$ cat config.mk
export PLATFORM = ihp-sg13g2
export DESIGN_NAME = ax2_bx
export DESIGN_NICKNAME = d
export VERILOG_FILES = /design/src/rtl/quadratic_pkg.sv /design/src/rtl/quad_pipe_stage.sv /design/src/rtl/ax2_bx.sv
export SDC_FILE = /design/constraint.sdc
export NUM_CORES = 1
export LEC_CHECK = 0
export BUFFER_PORTS_ARGS = -buffer_cell sg13g2_buf_2
export CORE_MARGIN = 25
export CORE_UTILIZATION = 54
export DETAILED_ROUTE_END_ITERATION = 7
export PLACE_DENSITY = 0.81
export SYNTH_ARGS = -nofsm -noshare
export SYNTH_HDL_FRONTEND = slang
export SYNTH_SLANG_ARGS = --single-unit
$ cat constraint.sdc
create_clock -name clk -period 3.4 [get_ports clk]
set_input_delay 0.17 -clock clk [delete_from_list [all_inputs] [get_ports clk]]
set_output_delay 0.17 -clock clk [all_outputs]
set_load 0.005 [all_outputs]
$ cat src/rtl/quadratic_pkg.sv
// Shared defaults for the quadratic datapath: ax2_bx computes A*x^2 + B*x,
// and add_c downstream adds C.
package quadratic_pkg;
  localparam int          DEF_WIDTH = 16;
  localparam logic [15:0] DEF_A     = 16'd101;
  localparam logic [15:0] DEF_B     = 16'd59;
  localparam logic [15:0] DEF_C     = 16'd7;
endpackage

$ cat src/rtl/quad_pipe_stage.sv
// One valid/data pipeline register. It loads only on adv, so a stalled
// stage holds its contents.
module quad_pipe_stage #(
  parameter int DW = 16
) (
  input  logic          clk,
  input  logic          rst,
  input  logic          adv,
  input  logic          vld_in,
  input  logic [DW-1:0] d_in,
  output logic          vld,
  output logic [DW-1:0] q
);
  always_ff @(posedge clk) begin
    if (!rst) begin
      vld <= 1'b0;
      q   <= '0;
    end else if (adv) begin
      vld <= vld_in;
      q   <= d_in;
    end
  end
endmodule

$ cat src/rtl/ax2_bx.sv
// y = A*x^2 + B*x in Horner form, (A*x + B)*x, over two elastic stages.
// o_ovf flags an exact result of 2^WIDTH or more.
module ax2_bx
  import quadratic_pkg::*;
#(
  parameter int               WIDTH = DEF_WIDTH,
  parameter logic [WIDTH-1:0] A     = WIDTH'(DEF_A),
  parameter logic [WIDTH-1:0] B     = WIDTH'(DEF_B)
) (
  input  logic             clk,
  input  logic             rst,
  input  logic [WIDTH-1:0] i_x,
  input  logic             i_valid_in,
  output logic             i_ready_out,
  output logic [WIDTH-1:0] o_y,
  output logic             o_ovf,
  output logic             o_valid_out,
  input  logic             o_ready_in
);
  localparam int W2  = 2 * WIDTH;
  localparam int S1W = W2 + 1;

  logic             s1_valid, adv_o, adv_1;
  logic [S1W-1:0]   s1_d, s1_q;
  logic [WIDTH:0]   o_d, o_q;
  logic [W2-1:0]    ax_b, tx;
  logic [WIDTH-1:0] s1_t, s1_x;
  logic             s1_c;

  assign adv_o       = !o_valid_out || o_ready_in;
  assign adv_1       = !s1_valid || adv_o;
  assign i_ready_out = rst && adv_1;

  // A*x + B fits in 2*WIDTH bits; anything above bit WIDTH-1 is the S1 carry.
  assign ax_b = {{WIDTH{1'b0}}, A} * {{WIDTH{1'b0}}, i_x} + {{WIDTH{1'b0}}, B};
  assign s1_d = {|ax_b[W2-1:WIDTH], ax_b[WIDTH-1:0], i_x};

  quad_pipe_stage #(.DW(S1W)) u_s1 (
    .clk(clk), .rst(rst), .adv(adv_1), .vld_in(i_valid_in),
    .d_in(s1_d), .vld(s1_valid), .q(s1_q)
  );

  assign {s1_c, s1_t, s1_x} = s1_q;

  // A carry out of S1 with x >= 1 already implies the exact result overflows.
  assign tx  = {{WIDTH{1'b0}}, s1_t} * {{WIDTH{1'b0}}, s1_x};
  assign o_d = {s1_c || (|tx[W2-1:WIDTH]), tx[WIDTH-1:0]};

  quad_pipe_stage #(.DW(WIDTH + 1)) u_out (
    .clk(clk), .rst(rst), .adv(adv_o), .vld_in(s1_valid),
    .d_in(o_d), .vld(o_valid_out), .q(o_q)
  );

  assign {o_ovf, o_y} = o_q;
endmodule

$ cat ihp-sg13g2_excerpts/config.mk
# Excerpt of ihp-sg13g2/config.mk
# The design's config.mk overrides what is set with ?=.
export DONT_USE_CELLS += \
sg13g2_lgcp_1 \
sg13g2_sighold \
sg13g2_slgcp_1 \
sg13g2_dfrbp_2
export MIN_ROUTING_LAYER    ?= Metal2
export MAX_ROUTING_LAYER    ?= Metal5
$ cat ihp-sg13g2_excerpts/tech.lef
# Excerpt of ihp-sg13g2/lef/sg13g2_tech.lef
LAYER Metal1
  TYPE ROUTING ;
  DIRECTION HORIZONTAL ;
  PITCH 0.42 ;
  WIDTH 0.16 ;
END Metal1
LAYER Metal2
  TYPE ROUTING ;
  DIRECTION VERTICAL ;
  PITCH 0.48 ;
  WIDTH 0.20 ;
END Metal2
LAYER Metal3
  TYPE ROUTING ;
  DIRECTION HORIZONTAL ;
  PITCH 0.42 ;
  WIDTH 0.20 ;
END Metal3
LAYER Metal4
  TYPE ROUTING ;
  DIRECTION VERTICAL ;
  PITCH 0.48 ;
  WIDTH 0.20 ;
END Metal4
LAYER Metal5
  TYPE ROUTING ;
  DIRECTION HORIZONTAL ;
  PITCH 0.42 ;
  WIDTH 0.20 ;
END Metal5
# Excerpt of ihp-sg13g2/lef/sg13g2_stdcell.lef
SITE CoreSite
  CLASS CORE ;
  SIZE 0.48 BY 3.78 ;
END CoreSite
$ cat ihp-sg13g2_excerpts/setRC.tcl
# Excerpt of ihp-sg13g2/setRC.tcl
# Resistance in kohm and capacitance in pF, per um of wire. Final timing uses extracted values instead.
set_layer_rc -layer Metal2 -resistance 2.53519E-03 -capacitance 1.69121E-04
set_layer_rc -layer Metal3 -resistance 1.54329E-03 -capacitance 1.82832E-04
set_layer_rc -layer Metal4 -resistance 6.31424E-04 -capacitance 1.66454E-04
set_layer_rc -layer Metal5 -resistance 6.84051E-04 -capacitance 8.57431E-05
set_wire_rc -signal -resistance 2.07259E-03 -capacitance 1.73072E-04
set_wire_rc -clock -resistance 2.48603E-03 -capacitance 1.44812E-04
$ cat ihp-sg13g2_excerpts/cells.lib
/* An excerpt, not the whole library; the values are those that the flow read. It holds, for a
   selection of cell families, the type with the most total area after synthesis of run 1. It also
   covers part of the worst setup path after layout of run 1. Some of that path's arcs have their
   delay table, in full. Where several tables fit an arc's edges, the slowest sets its delay; tables
   that set no delay on this path are left out. Everything else is left out. */
/* ihp-sg13g2/lib/sg13g2_stdcell_typ_1p20V_25C.lib */
library (sg13g2_stdcell_typ_1p20V_25C) {
  delay_model : table_lookup;
  capacitive_load_unit (1,pf);
  leakage_power_unit : "1pW";
  time_unit : "1ns";
  voltage_unit : "1V";
  nom_temperature : 25;
  nom_voltage : 1.2;
  operating_conditions (sg13g2_stdcell_typ_1p20V_25C) {
    process : 1;
    temperature : 25;
    voltage : 1.2;
  }
  lu_table_template (TIMING_DELAY_7x7ds1) {
    variable_1 : input_net_transition;
    variable_2 : total_output_net_capacitance;
  }
  cell (sg13g2_a21oi_1) {
    area : 9.072;
    pin (Y) {
      direction : "output";
      function : "!((A1*A2)+B1)";
      max_capacitance : 0.3;
      timing () {
        related_pin : "A2";
        timing_sense : negative_unate;
        timing_type : combinational;
        cell_fall (TIMING_DELAY_7x7ds1) {
          index_1 ("0.0186, 0.0966, 0.174, 0.3294, 0.6408, 1.263, 2.5074");
          index_2 ("0.001, 0.0234, 0.039, 0.0648, 0.108, 0.18, 0.3");
          values ( \
            "0.0437264, 0.138243, 0.202253, 0.307777, 0.484323, 0.777835, 1.26719", \
            "0.0725252, 0.175583, 0.240124, 0.345771, 0.522307, 0.816419, 1.30523", \
            "0.0914559, 0.207923, 0.275062, 0.381905, 0.558629, 0.85247, 1.34211", \
            "0.117786, 0.261257, 0.336195, 0.449849, 0.629933, 0.924408, 1.41415", \
            "0.153592, 0.344823, 0.436272, 0.566693, 0.762833, 1.06775, 1.55973", \
            "0.200996, 0.46861, 0.587389, 0.752247, 0.983912, 1.32493, 1.84301", \
            "0.265774, 0.637842, 0.805929, 1.027, 1.32473, 1.73945, 2.33171" \
          );
        }
      }
    }
    pin (A1) {
      direction : "input";
      capacitance : 0.00301392;
    }
    pin (A2) {
      direction : "input";
      capacitance : 0.00304949;
    }
    pin (B1) {
      direction : "input";
      capacitance : 0.00287829;
    }
  }
  cell (sg13g2_buf_2) {
    area : 9.072;
    pin (X) {
      direction : "output";
      function : "A";
      max_capacitance : 0.6;
      timing () {
        related_pin : "A";
        timing_sense : positive_unate;
        timing_type : combinational;
        cell_rise (TIMING_DELAY_7x7ds1) {
          index_1 ("0.0186, 0.0966, 0.174, 0.3294, 0.6408, 1.263, 2.5074");
          index_2 ("0.001, 0.0468, 0.078, 0.1296, 0.216, 0.36, 0.6");
          values ( \
            "0.0560683, 0.126202, 0.169967, 0.241918, 0.362315, 0.562233, 0.895548", \
            "0.0935084, 0.164723, 0.20844, 0.280341, 0.400506, 0.601202, 0.934418", \
            "0.117733, 0.190429, 0.234213, 0.306203, 0.42641, 0.626761, 0.960431", \
            "0.152792, 0.229717, 0.272788, 0.344359, 0.46425, 0.664215, 0.997503", \
            "0.200937, 0.287749, 0.330368, 0.401223, 0.520785, 0.719891, 1.05289", \
            "0.26609, 0.368462, 0.411913, 0.48229, 0.601108, 0.800279, 1.13212", \
            "0.354724, 0.48041, 0.528316, 0.600564, 0.719995, 0.917843, 1.24889" \
          );
        }
      }
    }
    pin (A) {
      direction : "input";
      capacitance : 0.00261926;
    }
  }
  cell (sg13g2_dfrbpq_1) {
    area : 48.9888;
    cell_leakage_power : 510.516;
    pin (Q) {
      direction : "output";
      function : "IQ";
      max_capacitance : 0.3;
    }
    pin (CLK) {
      direction : "input";
      capacitance : 0.00276968;
    }
    pin (D) {
      direction : "input";
      capacitance : 0.00141962;
    }
    pin (RESET_B) {
      direction : "input";
      capacitance : 0.00508666;
    }
    ff (IQ,IQN) {
      clear : "RESET_B'";
      clocked_on : "CLK";
      next_state : "D";
    }
  }
  cell (sg13g2_nand2_1) {
    area : 7.2576;
    cell_leakage_power : 81.2456;
    pin (Y) {
      direction : "output";
      function : "!(A*B)";
      max_capacitance : 0.3;
    }
    pin (A) {
      direction : "input";
      capacitance : 0.00288593;
    }
    pin (B) {
      direction : "input";
      capacitance : 0.00297812;
    }
  }
  cell (sg13g2_xnor2_1) {
    area : 14.5152;
    cell_leakage_power : 194.767;
    pin (Y) {
      direction : "output";
      function : "!(A^B)";
      max_capacitance : 0.3;
      timing () {
        related_pin : "B";
        timing_sense : positive_unate;
        timing_type : combinational;
        when : "A";
        cell_rise (TIMING_DELAY_7x7ds1) {
          index_1 ("0.0186, 0.0966, 0.174, 0.3294, 0.6408, 1.263, 2.5074");
          index_2 ("0.001, 0.0234, 0.039, 0.0648, 0.108, 0.18, 0.3");
          values ( \
            "0.0680719, 0.134896, 0.177704, 0.248856, 0.36832, 0.567506, 0.899342", \
            "0.100331, 0.168662, 0.211868, 0.283028, 0.402285, 0.601294, 0.933372", \
            "0.121679, 0.190904, 0.234317, 0.305513, 0.424818, 0.623668, 0.955764", \
            "0.151833, 0.223555, 0.266759, 0.337825, 0.457747, 0.656362, 0.988317", \
            "0.193827, 0.272249, 0.315637, 0.386263, 0.505466, 0.704191, 1.03646", \
            "0.248798, 0.339586, 0.384086, 0.45566, 0.573466, 0.77121, 1.1025", \
            "0.320612, 0.432492, 0.480335, 0.552726, 0.672576, 0.87284, 1.20327" \
          );
        }
      }
    }
    pin (A) {
      direction : "input";
      capacitance : 0.00562179;
    }
    pin (B) {
      direction : "input";
      capacitance : 0.00508831;
    }
  }
}
Cells and area after synthesis of run 1, for the excerpt's cell types
- cells by type (library cell ; count ; total area (um2)):
    xnor2_1 ; 367 ; 5327.1
    nand2_1 ; 487 ; 3534.5
    dfrbpq_1 ; 52 ; 2547.4
    a21oi_1 ; 231 ; 2095.6
    buf_2 ; 49 ; 444.5
    other types (32) ; 1855 ; 18993.9
    total ; 3041 ; 32943.0

Slew, load and delay along the final worst setup path of run 1
Loads are pin plus wire capacitance. Wire resistance can move a delay away from a plain table lookup.
- kind: register to register
- launch clock arrival: 0.1928 ns
- arc by arc (library cell ; arc ; edges ; input wire delay (ns) ; input transition (ns) ; load (pF) ; arc delay (ns) ; output arrival (ns)):
    dfrbpq_2 ; CLK to Q ; rise to rise ; 0.0000 ; 0.0345 ; 0.0352 ; 0.2282 ; 0.4209
    buf_8 ; A to X ; rise to rise ; 0.0011 ; 0.0819 ; 0.0328 ; 0.0990 ; 0.5210
    buf_2 ; A to X ; rise to rise ; 0.0005 ; 0.0315 ; 0.0368 ; 0.1166 ; 0.6381
    nand2_1 ; B to Y ; rise to fall ; 0.0010 ; 0.0841 ; 0.0127 ; 0.1097 ; 0.7488
    xnor2_1 ; A to Y ; fall to fall ; 0.0002 ; 0.0865 ; 0.0083 ; 0.1338 ; 0.8827
    xnor2_1 ; A to Y ; fall to fall ; 0.0001 ; 0.0704 ; 0.0155 ; 0.1575 ; 1.0403
    xnor2_1 ; A to Y ; fall to fall ; 0.0001 ; 0.1109 ; 0.0165 ; 0.1779 ; 1.2184
    buf_2 ; A to X ; fall to fall ; 0.0003 ; 0.1235 ; 0.0112 ; 0.1198 ; 1.3385
    o21ai_1 ; A1 to Y ; fall to rise ; 0.0001 ; 0.0329 ; 0.0149 ; 0.1697 ; 1.5082
    xnor2_1 ; A to Y ; rise to rise ; 0.0003 ; 0.1770 ; 0.0192 ; 0.2192 ; 1.7277
    xnor2_1 ; A to Y ; rise to rise ; 0.0003 ; 0.1914 ; 0.0108 ; 0.1674 ; 1.8954
    nand3_1 ; B to Y ; rise to fall ; 0.0001 ; 0.1283 ; 0.0106 ; 0.1506 ; 2.0462
    (+4 left out) ; n/a ; n/a ; n/a ; n/a ; n/a ; n/a ; n/a
    o21ai_1 ; A1 to Y ; rise to fall ; 0.0005 ; 0.0792 ; 0.0109 ; 0.1119 ; 2.8712
    buf_8 ; A to X ; fall to fall ; 0.0002 ; 0.0839 ; 0.0274 ; 0.1034 ; 2.9747
    nand3b_1 ; A_N to Y ; fall to fall ; 0.0012 ; 0.0274 ; 0.0058 ; 0.1089 ; 3.0848
    buf_4 ; A to X ; fall to fall ; 0.0001 ; 0.0826 ; 0.0217 ; 0.1075 ; 3.1924
    buf_1 ; A to X ; fall to fall ; 0.0005 ; 0.0323 ; 0.0083 ; 0.0765 ; 3.2694
    a22oi_1 ; B1 to Y ; fall to rise ; 0.0001 ; 0.0348 ; 0.0089 ; 0.1105 ; 3.3799
    xnor2_1 ; B to Y ; rise to rise ; 0.0001 ; 0.1114 ; 0.0037 ; 0.1127 ; 3.4927
    nand3b_1 ; C to Y ; rise to fall ; 0.0000 ; 0.0743 ; 0.0066 ; 0.1128 ; 3.6055
    a21o_1 ; A2 to X ; fall to fall ; 0.0001 ; 0.0809 ; 0.0033 ; 0.1321 ; 3.7377
    or4_1 ; B to X ; fall to fall ; 0.0000 ; 0.0283 ; 0.0037 ; 0.1953 ; 3.9330
    a221oi_1 ; C1 to Y ; fall to rise ; 0.0000 ; 0.0437 ; 0.0040 ; 0.0922 ; 4.0252
    a21oi_1 ; A2 to Y ; rise to fall ; 0.0000 ; 0.1227 ; 0.0021 ; 0.0842 ; 4.1094
- arrival time: 4.1094 ns
- data required time: 3.4660 ns
- setup slack: -0.6435 ns

==> results.txt, run 1 <==
The run finished, with violations left. The final reports fail on negative setup slack. The final sum of negative setup slack came out at -1.31 ns. The max-slew violation count came to 0. Port buffering added 38 buffers. The summed area of non-filler cells in the final layout came out at roughly 0.040 mm². The DRC violation count after routing is 0. The post-synthesis cell type with the largest combined area is sg13g2_xnor2_1. The data required time at the worst endpoint came out at roughly 3.5 ns. The proportion of layout cells with a drive suffix above 1 is 0.0665. The number of antenna violations at the first check in global routing came to 0. The endpoint of the worst hold-timing path is u_s1.vld. The tree built by TritonCTS fans out to 52 sinks. Summing over every cut layer, the via total after detailed routing is roughly 25,000. The leakage power came out at ~1500 nW. The congestion estimate from routability-driven global placement came to 0.502.

The worst-case IR drop observed on VDD is between 6 and 7 mV. Tap insertion was completed with 0 tapcells. The library cells used most frequently in the layout, excluding fill and tap cells, are sg13g2_buf_1 (1,001), sg13g2_nand2_1 (478), sg13g2_xnor2_1 (367), sg13g2_o21ai_1 (262), sg13g2_nor2_1 (251). The final number of hold-violating endpoints came out at 0.

The overflow left after global routing came out at 0. The startpoint type of the worst setup path is a register. Entering global routing, the biggest net connects 9 pins. The data arrival time of the critical path is 4.11 ns. Static timing analysis puts the maximum clock frequency at 0.247 GHz. The clock passes through at most 2 buffers. The critical path startpoint is u_s1.q[22].

The later pin in the worst-skew pair is clocked with a latency of approximately 0.20 ns. The area of the die came out at between 0.08 and 0.09 mm². Dividing the final minimum period by the clock period gives 1.19. Relative to the synthesized area, the layout overhead comes to 20.4%. The initial core utilization came out at 0.553.

The register area is roughly 0.0026 mm². The post-layout worst setup margin came out at -0.643 ns. The slew at the pin closest to its max-slew limit is 0.462 ns. The worst setup slack for register-to-register paths is -0.64 ns. The first-pass iteration count of the detailed router came out at 5.

The launching point of the worst reg2reg path is u_s1.q[22]. Setup repair after global routing could not meet its margin everywhere. The synthesized instance count came out at between 3,000 and 4,000. The number of warnings issued by yosys came out at 1. Once detail routing completed, the nets flagged for antenna violations numbered 0. The critical-path maximum fanout is 8.

The proportion of netlist area held by the largest area contributor came out at 0.162. The library cell used most frequently in the layout, excluding fill and tap cells, is sg13g2_buf_1. The post-synthesis cell area is between 0.03 and 0.04 mm². The clock tree synthesis step divided the H-tree into 3 levels. The global-route wire length before repair is between 100,000 and 150,000 µm. The total power draw is 0.00891 W. The total number of nets in the final design came out at around 4,000.

Yosys attributes the largest share of cell area to sg13g2_xnor2_1 (16%), sg13g2_nand2_1 (11%), sg13g2_dfrbpq_1 (7.7%). The final number of setup-violating endpoints came out at 3. After legalization and detailed placement, the total HPWL measured about 70,000 µm. The TritonCTS clock tree is built.

The post-synthesis average cell area is approximately 11 µm². Of the synthesized area, sequential elements account for 0.0773. The floorplan has between 60 and 70 rows.

Before CTS, the worst setup slack after placement is -0.605 ns. The worst hold path passes through 3 cells. The path class of the tightest hold or removal check is in2reg. The number of ports placed on the die boundary came out at 39.

The count of cell types in the netlist came out at 37. The global-route usage over all layers is 0.121. After filler insertion, the fill cell instance count of the layout stands at around 3,000. The total of flip-flops plus latches after synthesis is 52. The worst pin sits at a relative slew slack of 0.816.

The total wirelength of the detailed-routed design is between 80,000 and 90,000 µm. The floorplan step set the die width to a little under 300 µm. The number of max-fanout violations in the final report came to 0. The power per cell area came out at between 200 and 250 mW/mm². The total cell area at the placement stage came out at between 0.03 and 0.04 mm².

The via count of the first global-routing pass came out at between 20,000 and 25,000. The worst-case clock skew is approximately 0.012 ns. The antenna diode count came out at 0. The area taken by multi-input logic gates came out at roughly 0.026 mm². The endpoint identified for the worst register-to-register timing path is u_out.q[16].

The worst reg-to-reg path cell count is 27. The count of routing violations after the opening detailed-route iteration came out at ~2,500. The clock edge transition at the registers on the reported setup and hold paths is 0.04 ns. The routed via count divided by cell count came out at around 6.2.

After detailed routing, the average wire length per cell comes to between 20 and 25 µm. In this run the most critical hold path is launched from i_valid_in. The critical path is of the reg2reg type.

The worst setup path is captured at a register. The post-cts hold buffer count is 0. The chip height is roughly 300 µm. The number of maximum-capacitance constraint violations is 0. In this run the standard cell core region covers about 0.060 mm². The fraction of the core area covered by cells at the end of the flow is 0.666. The clock period minus worst slack came out at between 4 and 5 ns. Buffers inserted during clock tree synthesis total 9. The cell at the root of the clock tree is sg13g2_buf_8.
-- metal layers --
| metal | global-route usage | wire length (µm) |
|---|---|---|
| Metal2 | 0.330 | 42500 |
| Metal3 | 0.161 | 31700 |
| Metal4 | 0.0125 | 11100 |
| Metal5 | 0 | 86 |
-- layout make-up --
type,count,share of cell area
Timing Repair Buffer,1191,0.242
Clock inverter,4,0.000549
Clock buffer,12,0.00590
Inverter,83,0.0114
Multi-Input combinational cell,2576,0.666
Sequential cell,52,0.0649
Tie cell,52,0.00951
-- sequential cells by signal, indices dropped and copies added, names as in the netlist --
name	flops
u_out.q	17
u_out.vld	1
u_s1.q	33
u_s1.vld	1
-- kinds of logic after synthesis --
group / count (synthesis) / synth area share
xor gates and xnor gates: 487 / 0.215
buffers and inverters: 412 / 0.125
and+or+nand+nor: 1351 / 0.347
muxes: 41 / 0.0226
AOI/OAI and AO/OA: 697 / 0.213
DFF: 52 / 0.0773
other: 1 / 0.000220
-- report_power, final --
| part | internal (W) | switching, W |
|---|---|---|
| logic | 0.00329 | 0.00415 |
| registers | 0.000981 | 0.0000788 |
| clock network | 0.000209 | 0.000199 |
-- repair_timing --
| action | CTS | global route |
|---|---|---|
| setup buffers | 66 | 19 |
| resized for setup | 55 | 16 |
| endpoints found under the setup margin | 3 | 5 |
| pin swaps | 100 | 44 |
-- synthesized netlist by cell type (all sizes together) --
library cell  count
or4               4
nand3b           22
a221oi           52
nor4             30
buf             329
a22oi            76
or2              73
xnor2           367
or3              14
nand2           494
tiehi             1
nor3             74
inv              83
a21o             70
nor2b            41
and3             15
mux2             41
xor2            120
a21oi           237
nand3            92
o21ai           262
nor2            256
and4             16
nand2b           58
and2             97
nand4            65
dfrbpq           52
-- through the flow --
step | hold slack (ns) | std cells
2_1_floorplan | 0.281 | 3092
3_5_place_dp | 0.298 | 3869
3_3_place_gp | 0.287 | 3869
5_1_grt | 0.143 | 3970
6_report | 0.169 | 3970
4_1_cts | 0.129 | 3951
-- how the worst max path moves through the flow --
stage | depth (start not counted) | end
6_report | 27 | u_out.q[16]
5_1_grt | 26 | u_out.q[16]
3_5_place_dp | 27 | u_out.q[16]
4_1_cts | 28 | u_out.q[16]
2_1_floorplan | 25 | u_out.q[16]
3_3_place_gp | 25 | u_out.q[16]
-- worst max-delay path, cell delays in order (launching register included) --
cell and delay (ns):
sg13g2_dfrbpq_2 0.23, sg13g2_buf_8 0.10, sg13g2_buf_2 0.12, sg13g2_nand2_1 0.11, sg13g2_xnor2_1 0.13, sg13g2_xnor2_1 0.16, sg13g2_xnor2_1 0.18, sg13g2_buf_2 0.12
sg13g2_o21ai_1 0.17, sg13g2_xnor2_1 0.22, sg13g2_xnor2_1 0.17, sg13g2_nand3_1 0.15, sg13g2_a221oi_1 0.26, sg13g2_a21oi_1 0.12, sg13g2_o21ai_1 0.08, sg13g2_and4_2 0.25
sg13g2_o21ai_1 0.11, sg13g2_buf_8 0.10, sg13g2_nand3b_1 0.11, sg13g2_buf_4 0.11, sg13g2_buf_1 0.08, sg13g2_a22oi_1 0.11, sg13g2_xnor2_1 0.11, sg13g2_nand3b_1 0.11
sg13g2_a21o_1 0.13, sg13g2_or4_1 0.20, sg13g2_a221oi_1 0.09, sg13g2_a21oi_1 0.08
Note: power is estimated with default switching activity, not from simulation.
==> run 2, diff against run 1 <==
RECOVER_POWER = 50   (was not set)
==> run 2 against run 1 <==
  * The run still ends with negative setup slack unresolved
  * Sequential share of layout area about the same
  * Final cell count unchanged
  * Utilization fell by 0.085 points
  * Die area is the same
  * Non-clock buffer count unchanged
  * Clock skew fell by 0.00067 ns
  * Design area down 0.13%
  * Worst setup slack got worse by 0.00079 ns
  * Via count about the same
  * Critical endpoint unchanged
  * Clock power is essentially flat
  * Worst hold slack improved by 0.0020 ns
  * Critical path depth up 1
==> results.txt, run 2 (synthesized netlist as in run 1, its figures left out) <==
The global-route wire length before repair came out at 135,000 µm (unchanged). The worst reg-to-reg path cell count came out at 28 (+3.7%). The first-pass iteration count of the detailed router is 5 (unchanged). The worst-case clock skew was 0.0112 ns (-0.000670 ns).

The clock period minus worst slack is 4.04 ns (+0.000790 ns). In this run the clock root is driven by a sg13g2_buf_8. The library cell used most frequently in the layout, excluding fill and tap cells, is sg13g2_buf_1. The critical path in this run is classified as reg2reg. The global-route usage over all layers was 0.121 (unchanged). The maximum count of clock buffers along a single path is 2 (unchanged). The register containing the most flip-flops in the final layout is u_s1.q. The most frequent cell on the critical path is sg13g2_xnor2_1. The antenna violation net count after detailed routing is 0 (unchanged).

The post-layout worst setup margin is -0.644 ns (-0.000790 ns). The post-cts hold buffer count is 0 (unchanged). The leakage power is 1500 nW (about the same).

The number of levels in the clock H-tree came out at 3 (unchanged). TritonCTS built the clock tree. The final sum of negative setup slack is -1.30 ns (+0.00557 ns). In the final layout, the registers with the most flip-flops are u_s1.q (33), u_out.q (17).

The logic depth of the worst path, buffers included was 28 (+3.7%). The number of antenna violations at the first check in global routing came out at 0 (unchanged). The area of the die came out at 0.0882 mm² (unchanged). The worst hold slack across all endpoints came out at 0.171 ns (+0.00197 ns).

The number of filler instances in the final layout is 3,031 (+0.53%). The number of maximum-capacitance constraint violations is 0 (unchanged). The final cycle utilization of the critical path came to 1.19 (about the same). The total number of nets in the final design is 3,985 (unchanged). The placeable core region came out at 0.0596 mm² (unchanged).

The total number of vias was 24,800 (-0.044%). The checks that failed: negative setup slack. The largest vdd supply drop was 6.30 mV (+3.6%). The delay of the slowest critical-path stage is 0.26 ns (about the same). The maximum operating frequency is 0.247 GHz (about the same). The number of buffer and inverter stages on the critical path is 6 (unchanged). The family with the most delay on the worst path is compound AO/OA/AOI/OAI gates. The DRC violation count after routing was 0 (unchanged).

The weighted congestion at the end of routability-driven global placement came out at 0.502 (unchanged). The largest net degree at the start of global routing came to 9 (unchanged). The die width is 297 µm (unchanged). The critical path's slowest cell is sg13g2_a221oi_1. The total CTS buffers is 9 (unchanged).

The total cell area at the placement stage came out at 0.0385 mm² (unchanged). The final number of hold-violating endpoints came out at 0 (unchanged). The filler-free cell count of the finished design came out at 3,970 (unchanged). The number of max-fanout violations in the final report came out at 0 (unchanged). The power per cell area came to 224 mW/mm² (-0.12%). The routed via count divided by cell count was 6.25 (about the same). In the layout the commonest cells are sg13g2_buf_1 (1,021), sg13g2_nand2_1 (478), sg13g2_xnor2_1 (367), sg13g2_o21ai_1 (262), sg13g2_nor2_1 (251). The routed wire length per instance is 21.5 µm (about the same). The data required time at the worst endpoint came out at 3.46 ns (about the same).

The number of ports placed on the die boundary is 39 (unchanged). The count of port buffers added during placement came to 38 (unchanged). The tapcell count is 0 (unchanged). The critical-path maximum fanout is 4 (-4). The detailed placer's ending HPWL is 69,300 µm (unchanged). The final number of setup-violating endpoints is 3 (unchanged).

The clock edge transition at the registers on the reported setup and hold paths came out at 0.04 ns (about the same). The proportion of layout cells with a drive suffix above 1 is 0.0615 (-0.00504). The worst setup path is captured at a register.

The via count of the first global-routing pass is 22,026 (unchanged). The type of the tightest min-delay check is in2reg. Setup repair after global routing could not meet its margin everywhere. The max-slew violation count came out at 0 (unchanged). The number of cell rows is 64 (unchanged).

The slew at the pin closest to its max-slew limit was 0.462 ns (-0.000330 ns). The chip height is 297 µm (unchanged). The antenna diode count was 0 (unchanged). The flow ran to the end, but the final reports show violations. STA classifies the critical path startpoint as a register. The total wirelength of the detailed-routed design came out at 85,300 µm (about the same). The overflow left after global routing came to 0 (unchanged). The count of placed standard cells including taps came out at 3,869 (unchanged).

The worst-skew pair later-pin latency is 0.20 ns (about the same). The count of routing violations after the opening detailed-route iteration was 2,452 (-1.3%). The number of flip-flops in the largest register came out at 33 (unchanged). The summed area of non-filler cells in the final layout is 0.0396 mm² (-0.13%).

The number of sinks driven by the clock tree is 52 (unchanged). The initial core utilization came out at 0.553 (unchanged). The data arrival time of the critical path came out at 4.11 ns (about the same). The signed area change from the synthesized netlist to the final layout came out at 20.3%.

The depth of the worst hold-timing path is 3 (unchanged). The relative max-transition margin came out at 0.816 (about the same).
## run 2: final timing paths
kind	startpoint	endpoint	slack, ns
max	u_s1.q[20]	u_out.q[16]	-0.64
min	i_valid_in	u_s1.vld	0.17
max reg2reg	u_s1.q[20]	u_out.q[16]	-0.64
min reg2reg	u_out.q[8]	u_out.q[8]	0.31
## run 2: cell type report
type	instances	area (µm²)	area share
clock buffers	12	234	0.00591
clock inverters	4	21.8	0.000550
inverters	83	452	0.0114
multi-input cells	2576	26400	0.666
flip-flops and latches	52	2580	0.0650
tie cells	52	377	0.00953
repair buffers	1191	9550	0.241
## run 2: worst reg2reg max path: cells and delay by family (launching register included)
family	cells	stage delay [ns]
compound gates	9	1.16
simple gates	6	0.88
xor+xnor	7	1.08
buf+inv	6	0.58
flops	1	0.20
## run 2: metrics by stage
stage,util,power [W],setup slack (ns)
global route,0.665,0.00965,-0.919
finish,0.665,0.00889,-0.644
floorplan,-,0.00591,-0.160
global placement,0.646,0.00775,-0.448
CTS,0.662,0.00866,-0.416
detailed placement,0.646,0.00812,-0.605
## run 2: metal layers
metal	global-route usage	share of wire	routed length [µm]	vias to the layer above
Metal3	0.161	0.37	31700	1769
Metal5	0	0.0012	106	-
Metal1	-	-	-	12007
Metal2	0.330	0.50	42700	11010
Metal4	0.0125	0.13	10800	14
## run 2: repair_timing
item	CTS	global route
gates resized for setup	55	16
cloned	0	0
setup endpoints to repair	3	5
pin swaps	100	44
setup buffers	66	19
## run 2: power by group
part / total (W) / switching, W / internal [W]
clock network: 0.000408 / 0.000198 / 0.000209
registers: 0.00106 / 0.0000767 / 0.000981
logic: 0.00743 / 0.00415 / 0.00328
total: 0.00889 / 0.00442 / 0.00447
